===== src/rtl/mem_bus_bridge_if.sv =====
// CPU memory bus plus external async SRAM/ROM pins, bundled for the bridge.
// Latency: none (wires only).
// Backpressure: none here; the bridge stalls the CPU through cpu_ready/cpu_busy.
// Ports (via modports):
//   master - CPU/requester side and external memory model (drives cpu_* requests, mem_rdata)
//   slave  - the bridge (drives cpu_rdata/ready/busy and all mem_* strobes/address/data)
interface mem_bus_bridge_if;
    logic        cpu_req;
    logic        cpu_rw;
    logic [15:0] cpu_addr;
    logic [7:0]  cpu_wdata;
    logic [7:0]  cpu_rdata;
    logic        cpu_ready;
    logic        cpu_busy;
    logic [7:0]  mem_addr_h;
    logic [7:0]  mem_addr_l;
    logic [7:0]  mem_wdata;
    logic        mem_doe;
    logic [7:0]  mem_rdata;
    logic        mem_ce_n;
    logic        mem_oe_n;
    logic        mem_we_n;

    modport master (
        output cpu_req, cpu_rw, cpu_addr, cpu_wdata, mem_rdata,
        input  cpu_rdata, cpu_ready, cpu_busy,
        input  mem_addr_h, mem_addr_l, mem_wdata, mem_doe,
        input  mem_ce_n, mem_oe_n, mem_we_n
    );

    modport slave (
        input  cpu_req, cpu_rw, cpu_addr, cpu_wdata, mem_rdata,
        output cpu_rdata, cpu_ready, cpu_busy,
        output mem_addr_h, mem_addr_l, mem_wdata, mem_doe,
        output mem_ce_n, mem_oe_n, mem_we_n
    );
endinterface


===== src/rtl/mem_bus_bridge.sv =====
// Sequences CE/OE/WE for an external async SRAM/ROM from the CPU memory bus.
// Latency: cpu_ready pulses WAIT_STATES+2 cycles after the accepting edge.
// Backpressure: cpu_req is sampled only in IDLE; requests while busy are dropped.
// Ports: clk, rst_n (async active-low), bus (mem_bus_bridge_if.slave).
module mem_bus_bridge #(
    parameter int          WAIT_STATES = 2,        // ACCESS length, 1..15 (0 behaves as 1)
    parameter logic [15:0] ROM_BASE    = 16'hF000  // writes at or above this are suppressed
) (
    input  logic               clk,
    input  logic               rst_n,
    mem_bus_bridge_if.slave    bus
);

    localparam int         W_EFF    = (WAIT_STATES < 1) ? 1 : WAIT_STATES;
    // 4-bit counter: WAIT_STATES above 15 is not a supported configuration.
    localparam logic [3:0] CNT_LOAD = 4'(W_EFF - 1);

    typedef enum logic [1:0] {
        ST_IDLE   = 2'd0,
        ST_SETUP  = 2'd1,
        ST_ACCESS = 2'd2,
        ST_HOLD   = 2'd3
    } state_t;

    state_t      state_q, state_d;
    logic [3:0]  cnt_q, cnt_d;
    logic        rw_q, rw_d;
    logic        rom_q, rom_d;
    logic [15:0] addr_q, addr_d;
    logic [7:0]  wdata_q, wdata_d;
    logic [7:0]  rdata_q, rdata_d;

    // Pin-level strobes are registered from the next state so they are
    // glitch-free and drop immediately on async reset.
    logic        ce_n_q, ce_n_d;
    logic        oe_n_q, oe_n_d;
    logic        we_n_q, we_n_d;
    logic        doe_q, doe_d;
    logic        ready_q, ready_d;
    logic        busy_q, busy_d;
    logic        wr_en;

    always_comb begin
        state_d = state_q;
        cnt_d   = cnt_q;
        rw_d    = rw_q;
        rom_d   = rom_q;
        addr_d  = addr_q;
        wdata_d = wdata_q;
        rdata_d = rdata_q;

        case (state_q)
            ST_IDLE: begin
                if (bus.cpu_req) begin
                    rw_d    = bus.cpu_rw;
                    rom_d   = (bus.cpu_addr >= ROM_BASE);
                    addr_d  = bus.cpu_addr;
                    wdata_d = bus.cpu_wdata;
                    state_d = ST_SETUP;
                end
            end
            ST_SETUP: begin
                cnt_d   = CNT_LOAD;
                state_d = ST_ACCESS;
            end
            ST_ACCESS: begin
                if (cnt_q == 4'd0) begin
                    // Sample the device on the edge that closes the OE window.
                    if (rw_q) begin
                        rdata_d = bus.mem_rdata;
                    end
                    state_d = ST_HOLD;
                end else begin
                    cnt_d = cnt_q - 4'd1;
                end
            end
            ST_HOLD: begin
                state_d = ST_IDLE;
            end
            default: begin
                state_d = ST_IDLE;
            end
        endcase

        // ROM-region writes run the same timing with WE and data drive masked.
        wr_en   = !rw_d && !rom_d;
        ce_n_d  = (state_d == ST_IDLE);
        oe_n_d  = !((state_d == ST_ACCESS) && rw_d);
        we_n_d  = !((state_d == ST_ACCESS) && wr_en);
        // Data drive spans SETUP..HOLD so data is stable around both WE edges.
        doe_d   = (state_d != ST_IDLE) && wr_en;
        ready_d = (state_d == ST_HOLD);
        busy_d  = (state_d != ST_IDLE);
    end

    always_ff @(posedge clk or negedge rst_n) begin
        if (!rst_n) begin
            state_q <= ST_IDLE;
            cnt_q   <= 4'd0;
            rw_q    <= 1'b1;
            rom_q   <= 1'b0;
            addr_q  <= 16'h0000;
            wdata_q <= 8'h00;
            rdata_q <= 8'h00;
            ce_n_q  <= 1'b1;
            oe_n_q  <= 1'b1;
            we_n_q  <= 1'b1;
            doe_q   <= 1'b0;
            ready_q <= 1'b0;
            busy_q  <= 1'b0;
        end else begin
            state_q <= state_d;
            cnt_q   <= cnt_d;
            rw_q    <= rw_d;
            rom_q   <= rom_d;
            addr_q  <= addr_d;
            wdata_q <= wdata_d;
            rdata_q <= rdata_d;
            ce_n_q  <= ce_n_d;
            oe_n_q  <= oe_n_d;
            we_n_q  <= we_n_d;
            doe_q   <= doe_d;
            ready_q <= ready_d;
            busy_q  <= busy_d;
        end
    end

    assign bus.cpu_rdata  = rdata_q;
    assign bus.cpu_ready  = ready_q;
    assign bus.cpu_busy   = busy_q;
    assign bus.mem_addr_h = addr_q[15:8];
    assign bus.mem_addr_l = addr_q[7:0];
    assign bus.mem_wdata  = wdata_q;
    assign bus.mem_doe    = doe_q;
    assign bus.mem_ce_n   = ce_n_q;
    assign bus.mem_oe_n   = oe_n_q;
    assign bus.mem_we_n   = we_n_q;

endmodule

===== src/flat_wrapper.sv =====
// flat-port wrapper written by rule: the top's interface ports become plain ports
module mem_bus_bridge_flat 
#(
    parameter int          WAIT_STATES = 2,                                                
    parameter logic [15:0] ROM_BASE    = 16'hF000                                           
)
  (clk, rst_n, bus_cpu_req, bus_cpu_rw, bus_cpu_addr, bus_cpu_wdata, bus_mem_rdata, bus_cpu_rdata, bus_cpu_ready, bus_cpu_busy, bus_mem_addr_h, bus_mem_addr_l, bus_mem_wdata, bus_mem_doe, bus_mem_ce_n, bus_mem_oe_n, bus_mem_we_n);
  mem_bus_bridge_if bus_i ();
  input  logic clk;
  input  logic rst_n;
  input wire logic [$bits(bus_i.cpu_req)-1:0] bus_cpu_req;
  input wire logic [$bits(bus_i.cpu_rw)-1:0] bus_cpu_rw;
  input wire logic [$bits(bus_i.cpu_addr)-1:0] bus_cpu_addr;
  input wire logic [$bits(bus_i.cpu_wdata)-1:0] bus_cpu_wdata;
  input wire logic [$bits(bus_i.mem_rdata)-1:0] bus_mem_rdata;
  output wire logic [$bits(bus_i.cpu_rdata)-1:0] bus_cpu_rdata;
  output wire logic [$bits(bus_i.cpu_ready)-1:0] bus_cpu_ready;
  output wire logic [$bits(bus_i.cpu_busy)-1:0] bus_cpu_busy;
  output wire logic [$bits(bus_i.mem_addr_h)-1:0] bus_mem_addr_h;
  output wire logic [$bits(bus_i.mem_addr_l)-1:0] bus_mem_addr_l;
  output wire logic [$bits(bus_i.mem_wdata)-1:0] bus_mem_wdata;
  output wire logic [$bits(bus_i.mem_doe)-1:0] bus_mem_doe;
  output wire logic [$bits(bus_i.mem_ce_n)-1:0] bus_mem_ce_n;
  output wire logic [$bits(bus_i.mem_oe_n)-1:0] bus_mem_oe_n;
  output wire logic [$bits(bus_i.mem_we_n)-1:0] bus_mem_we_n;
  assign bus_i.cpu_req = bus_cpu_req;
  assign bus_i.cpu_rw = bus_cpu_rw;
  assign bus_i.cpu_addr = bus_cpu_addr;
  assign bus_i.cpu_wdata = bus_cpu_wdata;
  assign bus_i.mem_rdata = bus_mem_rdata;
  assign bus_cpu_rdata = bus_i.cpu_rdata;
  assign bus_cpu_ready = bus_i.cpu_ready;
  assign bus_cpu_busy = bus_i.cpu_busy;
  assign bus_mem_addr_h = bus_i.mem_addr_h;
  assign bus_mem_addr_l = bus_i.mem_addr_l;
  assign bus_mem_wdata = bus_i.mem_wdata;
  assign bus_mem_doe = bus_i.mem_doe;
  assign bus_mem_ce_n = bus_i.mem_ce_n;
  assign bus_mem_oe_n = bus_i.mem_oe_n;
  assign bus_mem_we_n = bus_i.mem_we_n;
  mem_bus_bridge #(.WAIT_STATES(WAIT_STATES), .ROM_BASE(ROM_BASE)) u_core (.clk(clk), .rst_n(rst_n), .bus(bus_i));
endmodule

===== config.mk =====
export PLATFORM = asap7
export DESIGN_NAME = mem_bus_bridge_flat
export DESIGN_NICKNAME = d
export VERILOG_FILES = /design/src/rtl/mem_bus_bridge_if.sv /design/src/rtl/mem_bus_bridge.sv /design/src/flat_wrapper.sv
export SDC_FILE = /design/constraint.sdc
export NUM_CORES = 1
export LEC_CHECK = 0
export BUFFER_PORTS_ARGS = -buffer_cell BUFx3_ASAP7_75t_R
export CAP_MARGIN = 15
export CORE_AREA = 1 1 9.5 9.7
export CORNER = BC
export CTS_CLUSTER_DIAMETER = 5
export DETAILED_ROUTE_END_ITERATION = 8
export DIE_AREA = 0 0 10.5 10.7
export PLACE_DENSITY = 0.71
export REMOVE_ABC_BUFFERS = 1
export SYNTH_ARGS = -nofsm -noshare
export SYNTH_HDL_FRONTEND = slang
export SYNTH_SLANG_ARGS = --single-unit

===== constraint.sdc =====
# times in ps, capacitances in fF
create_clock -name clk -period 240 [get_ports clk]
set_clock_uncertainty 5 [all_clocks]
set_input_delay 48 -clock clk [delete_from_list [all_inputs] [get_ports clk]]
set_output_delay 48 -clock clk [all_outputs]
set_load 2 [all_outputs]

==> impl_metrics.ini, run 1 <==
[worst_setup_path]
start_kind = flip-flop
slowest_delay_ps = 51
r2r_cells = 4
slowest_stage = DFFASRHQNx1
crit_family = simple AND/OR/NAND/NOR gates
crit_cells = 4
path_buf_inv = 1
setup.worst_path.class = reg -> reg
crit_path_end_kind = flip-flop
cp.required_ps = 262
critPathMaxFanout = 27
arrival_ps = 195
path_cells = BUFx3 -> AND3x4 -> AND2x2 -> AO21x1

[timing]
worst_pin_slew_ps = 115
clock.fmax_mhz = 5790
rsz0062_at_grt = false
hold_viol = 0
timing.final.crit_share_pct = 72.0
hold-worst-slack_ps = 9.66
setup_tns_ps = 0
finalWorstSetupSlack_ps = 67.3
min_period_ps = 173
report.final.setup_viol = 0
maxSlewHeadroom_pct = 64.0
drv_slew = 0

[layout]
fill_cells = 392
area_growth_pct = 31.3
finalNetCount = 362
drive_gt1_share_pct = 43.7
multi_input_area_um2 = 10.9
antennaDiodeCount = 0
ff_latch_area_um2 = 17.4

[cts]
cts_buffers = 5
cts_sinks = 46
cts_buffer_depth = 2
cts_root_buf = BUFx2
clk_transition_reported_paths_ps = 30
clk_latency_ps = 40
cts_resized = 0
post_cts.repair.setup_buffers = 0
cts_hold_buf = 0
ctsHtreeMaxLevel = 2
cts_tree = built

[die]
start_util_pct = 44.8
die_y_um = 10.7
ios = 74
rows = 31
fp.dieW_um = 10.5
core_area_um2 = 70.5
dieArea_um2 = 112

[yosys]
syn_area_um2 = 31.6
syn_inst = 207
synthArstFlopShare_pct = 100
avgSynthCellArea_um2 = 0.153
ys_ff_latch = 46
ys_warn_count = 1
ys_seq_area_share_pct = 55.2
ys.flop_type = DFFASRHQNx1
synth_cell_types = 32

[power_and_ir_drop]
p_leak_nw = 20.2
p_per_area_mw_per_mm2 = 32700
irDropWorstVdd_v = 0.00551

[detailed_routing]
via_per_inst = 5.66
num_vias = 2201
first_pass_iters = 2
ant_nets = 0
wirelength_um = 593
drc = 0
wl_per_cell_um = 1.52
drtIter0Drc = 82

[grt]
track_usage_pct = 6.56
grt_pass1_vias = 2104
grt_max_degree = 47
grt_pass1_wl_um = 949
grt_remaining_overflow = 0

[placed_design]
place_congestion = 0.524
place_ws_ps = 66.1
place.port_buffers = 73
dp_hpwl_um = 440

[outcome]
status = finished clean

[min_path]
hp-class = in -> async

[job]
maxCapViolations = 0
-- cells in the final DEF, fill, tap and decap left out, types with 2 or more instances in the layout --
master	synthesis	routed
OR2x2	2	2
AO21x2	9	9
OA211x2	2	2
TIEHIx1	1	46
NAND3x1	2	2
AND3x1	3	3
AND4x2	8	8
OR3x1	2	2
AOI21x1	2	2
AO22x1	2	2
DFFASRHQNx1	46	46
AO21x1	24	24
AND4x1	4	4
BUFx3	2	75
AND2x2	24	24
BUFx2	0	7
AND3x4	2	2
OA21x2	3	3
NOR2x1	3	3
INVx1	45	45
NAND2x1	4	4
-- layer usage --
metal  track usage (%)  wire, um  up-vias
M1                   -         -      845
M4                2.99        68       34
M6                   0         0        0
M7                   0         0        -
M3                12.6       274      127
M5                1.80        24        0
M2                14.7       226     1195
-- sequential cells by signal, summed over array words and instances (netlist names) --
name / flops
u_core.bus.mem_we_n: 1
u_core.rw_q: 1
u_core.bus.mem_oe_n: 1
u_core.bus.mem_ce_n: 1
u_core.cnt_q: 4
u_core.state_q: 2
u_core.addr_q: 16
u_core.rom_q: 1
u_core.bus.mem_wdata: 8
u_core.bus.cpu_rdata: 8
u_core.bus.cpu_busy: 1
u_core.bus.cpu_ready: 1
u_core.bus.mem_doe: 1
-- power by group --
| part | total, mW | switching [mW] | internal [mW] |
|---|---|---|---|
| Combinational | 0.718 | 0.349 | 0.368 |
| Clock | 0.130 | 0.0890 | 0.0413 |
| Sequential | 0.508 | 0.0529 | 0.455 |
| Total | 1.36 | 0.491 | 0.865 |
-- synthesized netlist by cell type, types with 2 or more instances --
master / count / area [um2]
AND2x2: 24 / 2.10
AND3x1: 3 / 0.262
AND3x4: 2 / 0.408
AND4x1: 4 / 0.408
AND4x2: 8 / 0.933
AO21x1: 24 / 2.10
AO21x2: 9 / 0.919
AO22x1: 2 / 0.262
AOI21x1: 2 / 0.233
BUFx3: 2 / 0.175
BUFx6f: 6 / 0.875
DFFASRHQNx1: 46 / 17.4
INVx1: 45 / 1.97
NAND2x1: 4 / 0.350
NAND3x1: 2 / 0.321
NOR2x1: 3 / 0.262
OA211x2: 2 / 0.233
OA21x2: 3 / 0.306
OR2x2: 2 / 0.175
OR3x1: 2 / 0.175
-- kinds of logic after synthesis --
group | Yosys count | share of synthesized area (%)
simple gates | 60 | 19.9
buf+inv | 55 | 10.2
other cells | 1 | 0.138
xor+xnor | 1 | 0.508
compound gates | 44 | 14.0
flops | 46 | 55.2
-- per-stage QoR --
stage / instances / util (%) / power [mW] / cell area, um2
finish: 389 / 58.9 / 1.36 / 41.5
global route: 389 / 58.9 / 1.41 / 41.5
CTS: 389 / 58.9 / 1.37 / 41.5
detailed placement: 381 / 58.0 / 1.24 / 40.9
global placement: 381 / 58.0 / 1.23 / 40.9
floorplan: 243 / - / 0.987 / 32.4
-- final timing paths --
check / startpoint / endpoint / slack [ps]
min: rst_n / u_core.addr_q[6] / 10
max: u_core.state_q[0] / u_core.addr_q[14] / 67
min in group clk: bus_cpu_rw / u_core.rw_q / 16
max in group asynchronous: rst_n / u_core.rw_q / 162
min reg2reg: u_core.addr_q[0] / u_core.addr_q[0] / 44
max reg2reg: u_core.state_q[0] / u_core.addr_q[14] / 67
-- layout make-up --
class	instances	area share, %
Timing Repair Buffer	76	16.2
Sequential cell	46	42.0
Tie cell	46	4.85
Tap cell	62	4.36
Inverter	46	4.99
Clock buffer	7	1.23
Multi-Input combinational cell	105	26.2
Clock inverter	1	0.176
No activity file was read; power rests on OpenSTA's default activity.
==> run 2, diff against run 1 <==
--- a/config.mk
+++ b/config.mk
@@ -12,7 +12,7 @@
 export CTS_CLUSTER_DIAMETER = 5
 export DETAILED_ROUTE_END_ITERATION = 8
 export DIE_AREA = 0 0 10.5 10.7
-export PLACE_DENSITY = 0.71
+export PLACE_DENSITY = 0.73
 export REMOVE_ABC_BUFFERS = 1
 export SYNTH_ARGS = -nofsm -noshare
 export SYNTH_HDL_FRONTEND = slang
==> constraint.sdc (replaced) <==
# times in ps, capacitances in fF
create_clock -name clk -period 140 [get_ports clk]
set_clock_uncertainty 5 [all_clocks]
set_input_delay 28 -clock clk [delete_from_list [all_inputs] [get_ports clk]]
set_output_delay 28 -clock clk [all_outputs]
set_load 2 [all_outputs]
==> impl_metrics.ini, run 2 (synthesis gave the netlist of run 1 again) <==
[outcome]
status = complete, but fails checks
violations = setup timing

[detailed_routing]
wirelength_um = 702
wl_per_cell_um = 1.54
via_per_inst = 5.51
ant_nets = 0
num_vias = 2513
drtIter0Drc = 67
drc = 0
first_pass_iters = 4

[cts]
ctsHtreeMaxLevel = 2
clk_latency_ps = 41
clk_transition_reported_paths_ps = 30
cts_buffers = 5
cts_root_buf = BUFx2
cts_buffer_depth = 2
cts_sinks = 46
cts_tree = built

[die]
ios = 74
die_y_um = 10.7
fp.dieW_um = 10.5
rows = 31
dieArea_um2 = 112
start_util_pct = 44.8
core_area_um2 = 70.5

[min_path]
hp-class = in -> reg

[timing]
clock.fmax_mhz = 6660
timing.final.crit_share_pct = 107
rsz0062_at_grt = true
report.final.setup_viol = 74
worst_pin_slew_ps = 46.1
setup_tns_ps = -367
min_period_ps = 150
drv_slew = 0
maxSlewHeadroom_pct = 85.6
finalWorstSetupSlack_ps = -10.1
hold_viol = 0

[placed_design]
place.port_buffers = 73
place_congestion = 0.514
dp_hpwl_um = 469
place_ws_ps = -11.6

[layout]
antennaDiodeCount = 0
finalNetCount = 429
layout_common_cells = BUFx3, DFFASRHQNx1, TIEHIx1
largest_register = u_core.addr_q
drive_gt1_share_pct = 54.3
area_growth_pct = 53.5
final_common_cell = BUFx3
largest_reg_flops = 16

[grt]
track_usage_pct = 7.51
grt_pass1_wl_um = 1080
grt_remaining_overflow = 0
grt_pass1_vias = 2386
grt_max_degree = 18

[job]
maxCapViolations = 0

[worst_setup_path]
path_cells = BUFx3 -> NAND3x2 -> BUFx6f -> OR3x1 -> AO22x1
critPathMaxFanout = 6
setup.worst_path.class = reg -> reg
crit_path_end_kind = flip-flop
start_kind = flip-flop
slowest_stage = DFFASRHQNx1
slowest_delay_ps = 47
cp.required_ps = 163
arrival_ps = 173

[power_and_ir_drop]
p_leak_nw = 27.0
irDropWorstVdd_v = 0.0128
p_per_area_mw_per_mm2 = 56900
power.total_mw = 2.76
[run 2: worst paths after layout]
path                                         from                      end  slack, ps  cells past startpoint
worst max-delay path            u_core.state_q[0]      u_core.bus.mem_we_n        -10                      5
worst min-delay path             bus_cpu_wdata[5]  u_core.bus.mem_wdata[5]          2                      3
worst max register to register  u_core.state_q[0]      u_core.bus.mem_we_n        -10                      5
worst min register to register   u_core.addr_q[6]         u_core.addr_q[6]         42                      2
max in group asynchronous                   rst_n       u_core.bus.mem_doe         77                      4
min in group asynchronous                   rst_n  u_core.bus.cpu_rdata[1]          6                      3
[run 2: final cells by class]
type / count / area [um2]
tie: 46 / 2.01
multi-input combinational: 107 / 11.6
inverter: 46 / 2.08
sequential: 46 / 17.4
clock buffer: 7 / 0.773
timing repair buffer: 141 / 12.7
fill: 366 / 22.0
clock inverter: 1 / 0.0875
tap: 62 / 1.81
[run 2: timing repair]
item | 4_1_cts | 5_1_grt
gates resized for setup | 15 | 3
setup endpoints to repair | 78 | 83
hold endpoints to repair | 31 | 17
pin swaps | 42 | 7
hold buffers | 6 | 17
setup buffers | 14 | 10
gates cloned | 4 | 0
[run 2: per-layer routing]
layer	vias up	routed length [um]	track usage [%]
M4	40	68	2.67
M7	-	0	0
M1	983	-	-
M5	0	30	2.49
M3	163	351	15.0
M2	1327	252	16.6
M6	0	0	0
[run 2: report_power, final]
part	internal [mW]	total (mW)	leakage, nW	switching, mW
Clock	0.134	0.295	0.663	0.161
Combinational	0.891	1.61	21.1	0.715
Sequential	0.780	0.860	5.23	0.0797
Total	1.81	2.76	27.0	0.955
[run 2: metrics by stage]
step | area [um2] | hold slack (ps) | std cells | util (%)
floorplan | 32.4 | -2.79 | 243 | -
global placement | 42.5 | 33.1 | 397 | 60.3
detailed placement | 42.5 | 33.1 | 397 | 60.3
CTS | 46.3 | 0.224 | 429 | 65.7
global route | 48.5 | 0.0455 | 456 | 68.8
finish | 48.5 | 2.50 | 456 | 68.8
[run 2: critical path, delay by kind of cell, from the launching register on]
family,cells,cell delay [ps]
buf+inv,2,38
simple gates,2,30
compound gates,1,16
flops,1,47
==> run 3, diff against run 2 <==
--- a/config.mk
+++ b/config.mk
@@ -13,6 +13,7 @@
 export DETAILED_ROUTE_END_ITERATION = 8
 export DIE_AREA = 0 0 10.5 10.7
 export PLACE_DENSITY = 0.73
+export RECOVER_POWER = 50
 export REMOVE_ABC_BUFFERS = 1
 export SYNTH_ARGS = -nofsm -noshare
 export SYNTH_HDL_FRONTEND = slang
==> impl_metrics.ini, run 3 (synthesis gave the netlist of run 1 again) <==
[outcome]
status = complete, but fails checks
violations = setup timing

[cts]
clk_transition_reported_paths_ps = 30
cts_buffer_depth = 2
cts_tree = built
ctsHtreeMaxLevel = 2
cts_root_buf = BUFx2
cts_buffers = 5
cts_sinks = 46
clk_latency_ps = 41

[worst_setup_path]
slowest_delay_ps = 47
crit_family = flip-flops
regToRegSetupSlack_ps = -10
arrival_ps = 173
endpoint = u_core.bus.mem_we_n
r2r_start = u_core.state_q[0]
regToRegEndpoint = u_core.bus.mem_we_n
path_buf_inv = 2
crit_cells = 5
r2r_cells = 5
cp.required_ps = 163
crit_path_end_kind = flip-flop
crit_path_start = u_core.state_q[0]
start_kind = flip-flop
setup.worst_path.class = reg -> reg
critPathMaxFanout = 6
path_cells = BUFx3 -> NAND3x2 -> BUFx6f -> OR3x1 -> AO22x1
slowest_stage = DFFASRHQNx1

[die]
die_y_um = 10.7
fp.dieW_um = 10.5
core_area_um2 = 70.5
rows = 31
dieArea_um2 = 112
ios = 74
start_util_pct = 44.8

[detailed_routing]
first_pass_iters = 4
num_vias = 2517
wirelength_um = 704
dr_wl_m3_um = 353
wl_m2_um = 254
wl_m4_um = 66
ant_nets = 0
wl_per_cell_um = 1.54
drtIter0Drc = 66
drc = 0
via_per_inst = 5.52

[job]
maxCapViolations = 0

[layout]
largest_register = u_core.addr_q
antennaDiodeCount = 0
area_growth_pct = 53.3
final_common_cell = BUFx3
layout.cells.non_filler = 456
drive_gt1_share_pct = 54.3
largest_reg_flops = 16
layout_common_cells = BUFx3, DFFASRHQNx1, TIEHIx1
finalNetCount = 429

[timing]
finalWorstSetupSlack_ps = -10.2
rsz0062_at_grt = true
maxSlewHeadroom_pct = 80.0
timing.final.crit_share_pct = 107
worst_pin_slew_ps = 64.0
hold_viol = 0
hold-worst-slack_ps = 2.43
clock.fmax_mhz = 6660
min_period_ps = 150
report.final.setup_viol = 74
drv_slew = 0

[grt]
grt_pass1_vias = 2386
track_usage_pct = 7.51
grt_remaining_overflow = 0
grt_pass1_wl_um = 1080
grt_max_degree = 18

[power_and_ir_drop]
p_per_area_mw_per_mm2 = 57000
irDropWorstVdd_v = 0.0124
p_leak_nw = 26.9

[placed_design]
place.port_buffers = 73
place_ws_ps = -11.6
dp_hpwl_um = 469
place_inst = 397
place_congestion = 0.514

[min_path]
hp-class = in -> reg
-- run 3: how the worst min path moves through the flow --
stage | from | to | slack (ps) | cells after the start
finish | bus_cpu_wdata[5] | u_core.bus.mem_wdata[5] | 2 | 3
CTS | bus_cpu_addr[11] | u_core.addr_q[11] | 0.2 | 3
detailed placement | rst_n | u_core.bus.mem_wdata[0] | 33 | 1
floorplan | rst_n | u_core.bus.mem_ce_n | -3 | 0
global placement | rst_n | u_core.addr_q[8] | 33 | 1
global route | bus_cpu_addr[0] | u_core.addr_q[0] | -0.2 | 3
-- run 3: worst register-to-register path, delay by kind of cell, from the launching register on --
family / cells / stage delay [ps]
flip-flops: 1 / 47
buffers and inverters: 2 / 38
AND/OR/NAND/NOR: 2 / 31
AO/OA/AOI/OAI: 1 / 16
-- run 3: where the power goes --
| part | internal (mW) | switching (mW) | total, mW | leakage [nW] |
|---|---|---|---|---|
| Clock | 0.134 | 0.161 | 0.295 | 0.663 |
| Sequential | 0.780 | 0.0796 | 0.860 | 5.23 |
| Combinational | 0.890 | 0.714 | 1.60 | 21.0 |
| Total | 1.80 | 0.955 | 2.76 | 26.9 |
-- run 3: layout make-up --
type / instances / area (um2)
fill: 369 / 22.1
sequential: 46 / 17.4
timing repair buffer: 141 / 12.6
multi-input combinational: 107 / 11.6
inverter: 46 / 2.08
tie: 46 / 2.01
tap: 62 / 1.81
clock buffer: 7 / 0.773
clock inverter: 1 / 0.0875
-- run 3: repair_timing --
item                       CTS  global route
gates resized for setup     15             3
setup buffers               14            10
cloned                       4             0
hold buffers                 6            17
setup endpoints to repair   78            83
hold endpoints to repair    31            17
pin swaps                   42             7
-- run 3: per-stage QoR --
step	area (um2)	util, %	power (mW)	setup TNS, ps
6_report	48.4	68.7	2.76	-369
5_1_grt	48.4	68.7	2.85	-742
4_1_cts	46.3	65.7	2.66	-319
3_5_place_dp	42.5	60.3	2.22	-259
3_3_place_gp	42.5	60.3	2.21	-260
2_1_floorplan	32.4	-	1.69	-2179
-- run 3: per-layer routing --
layer / track usage [%] / share of wire [%] / vias to the layer above
M1: - / - / 983
M6: 0 / 0 / 0
M4: 2.67 / 9.4 / 40
M2: 16.6 / 36 / 1337
M3: 15.0 / 50 / 157
M5: 2.49 / 4.3 / 0
M7: 0 / 0 / -
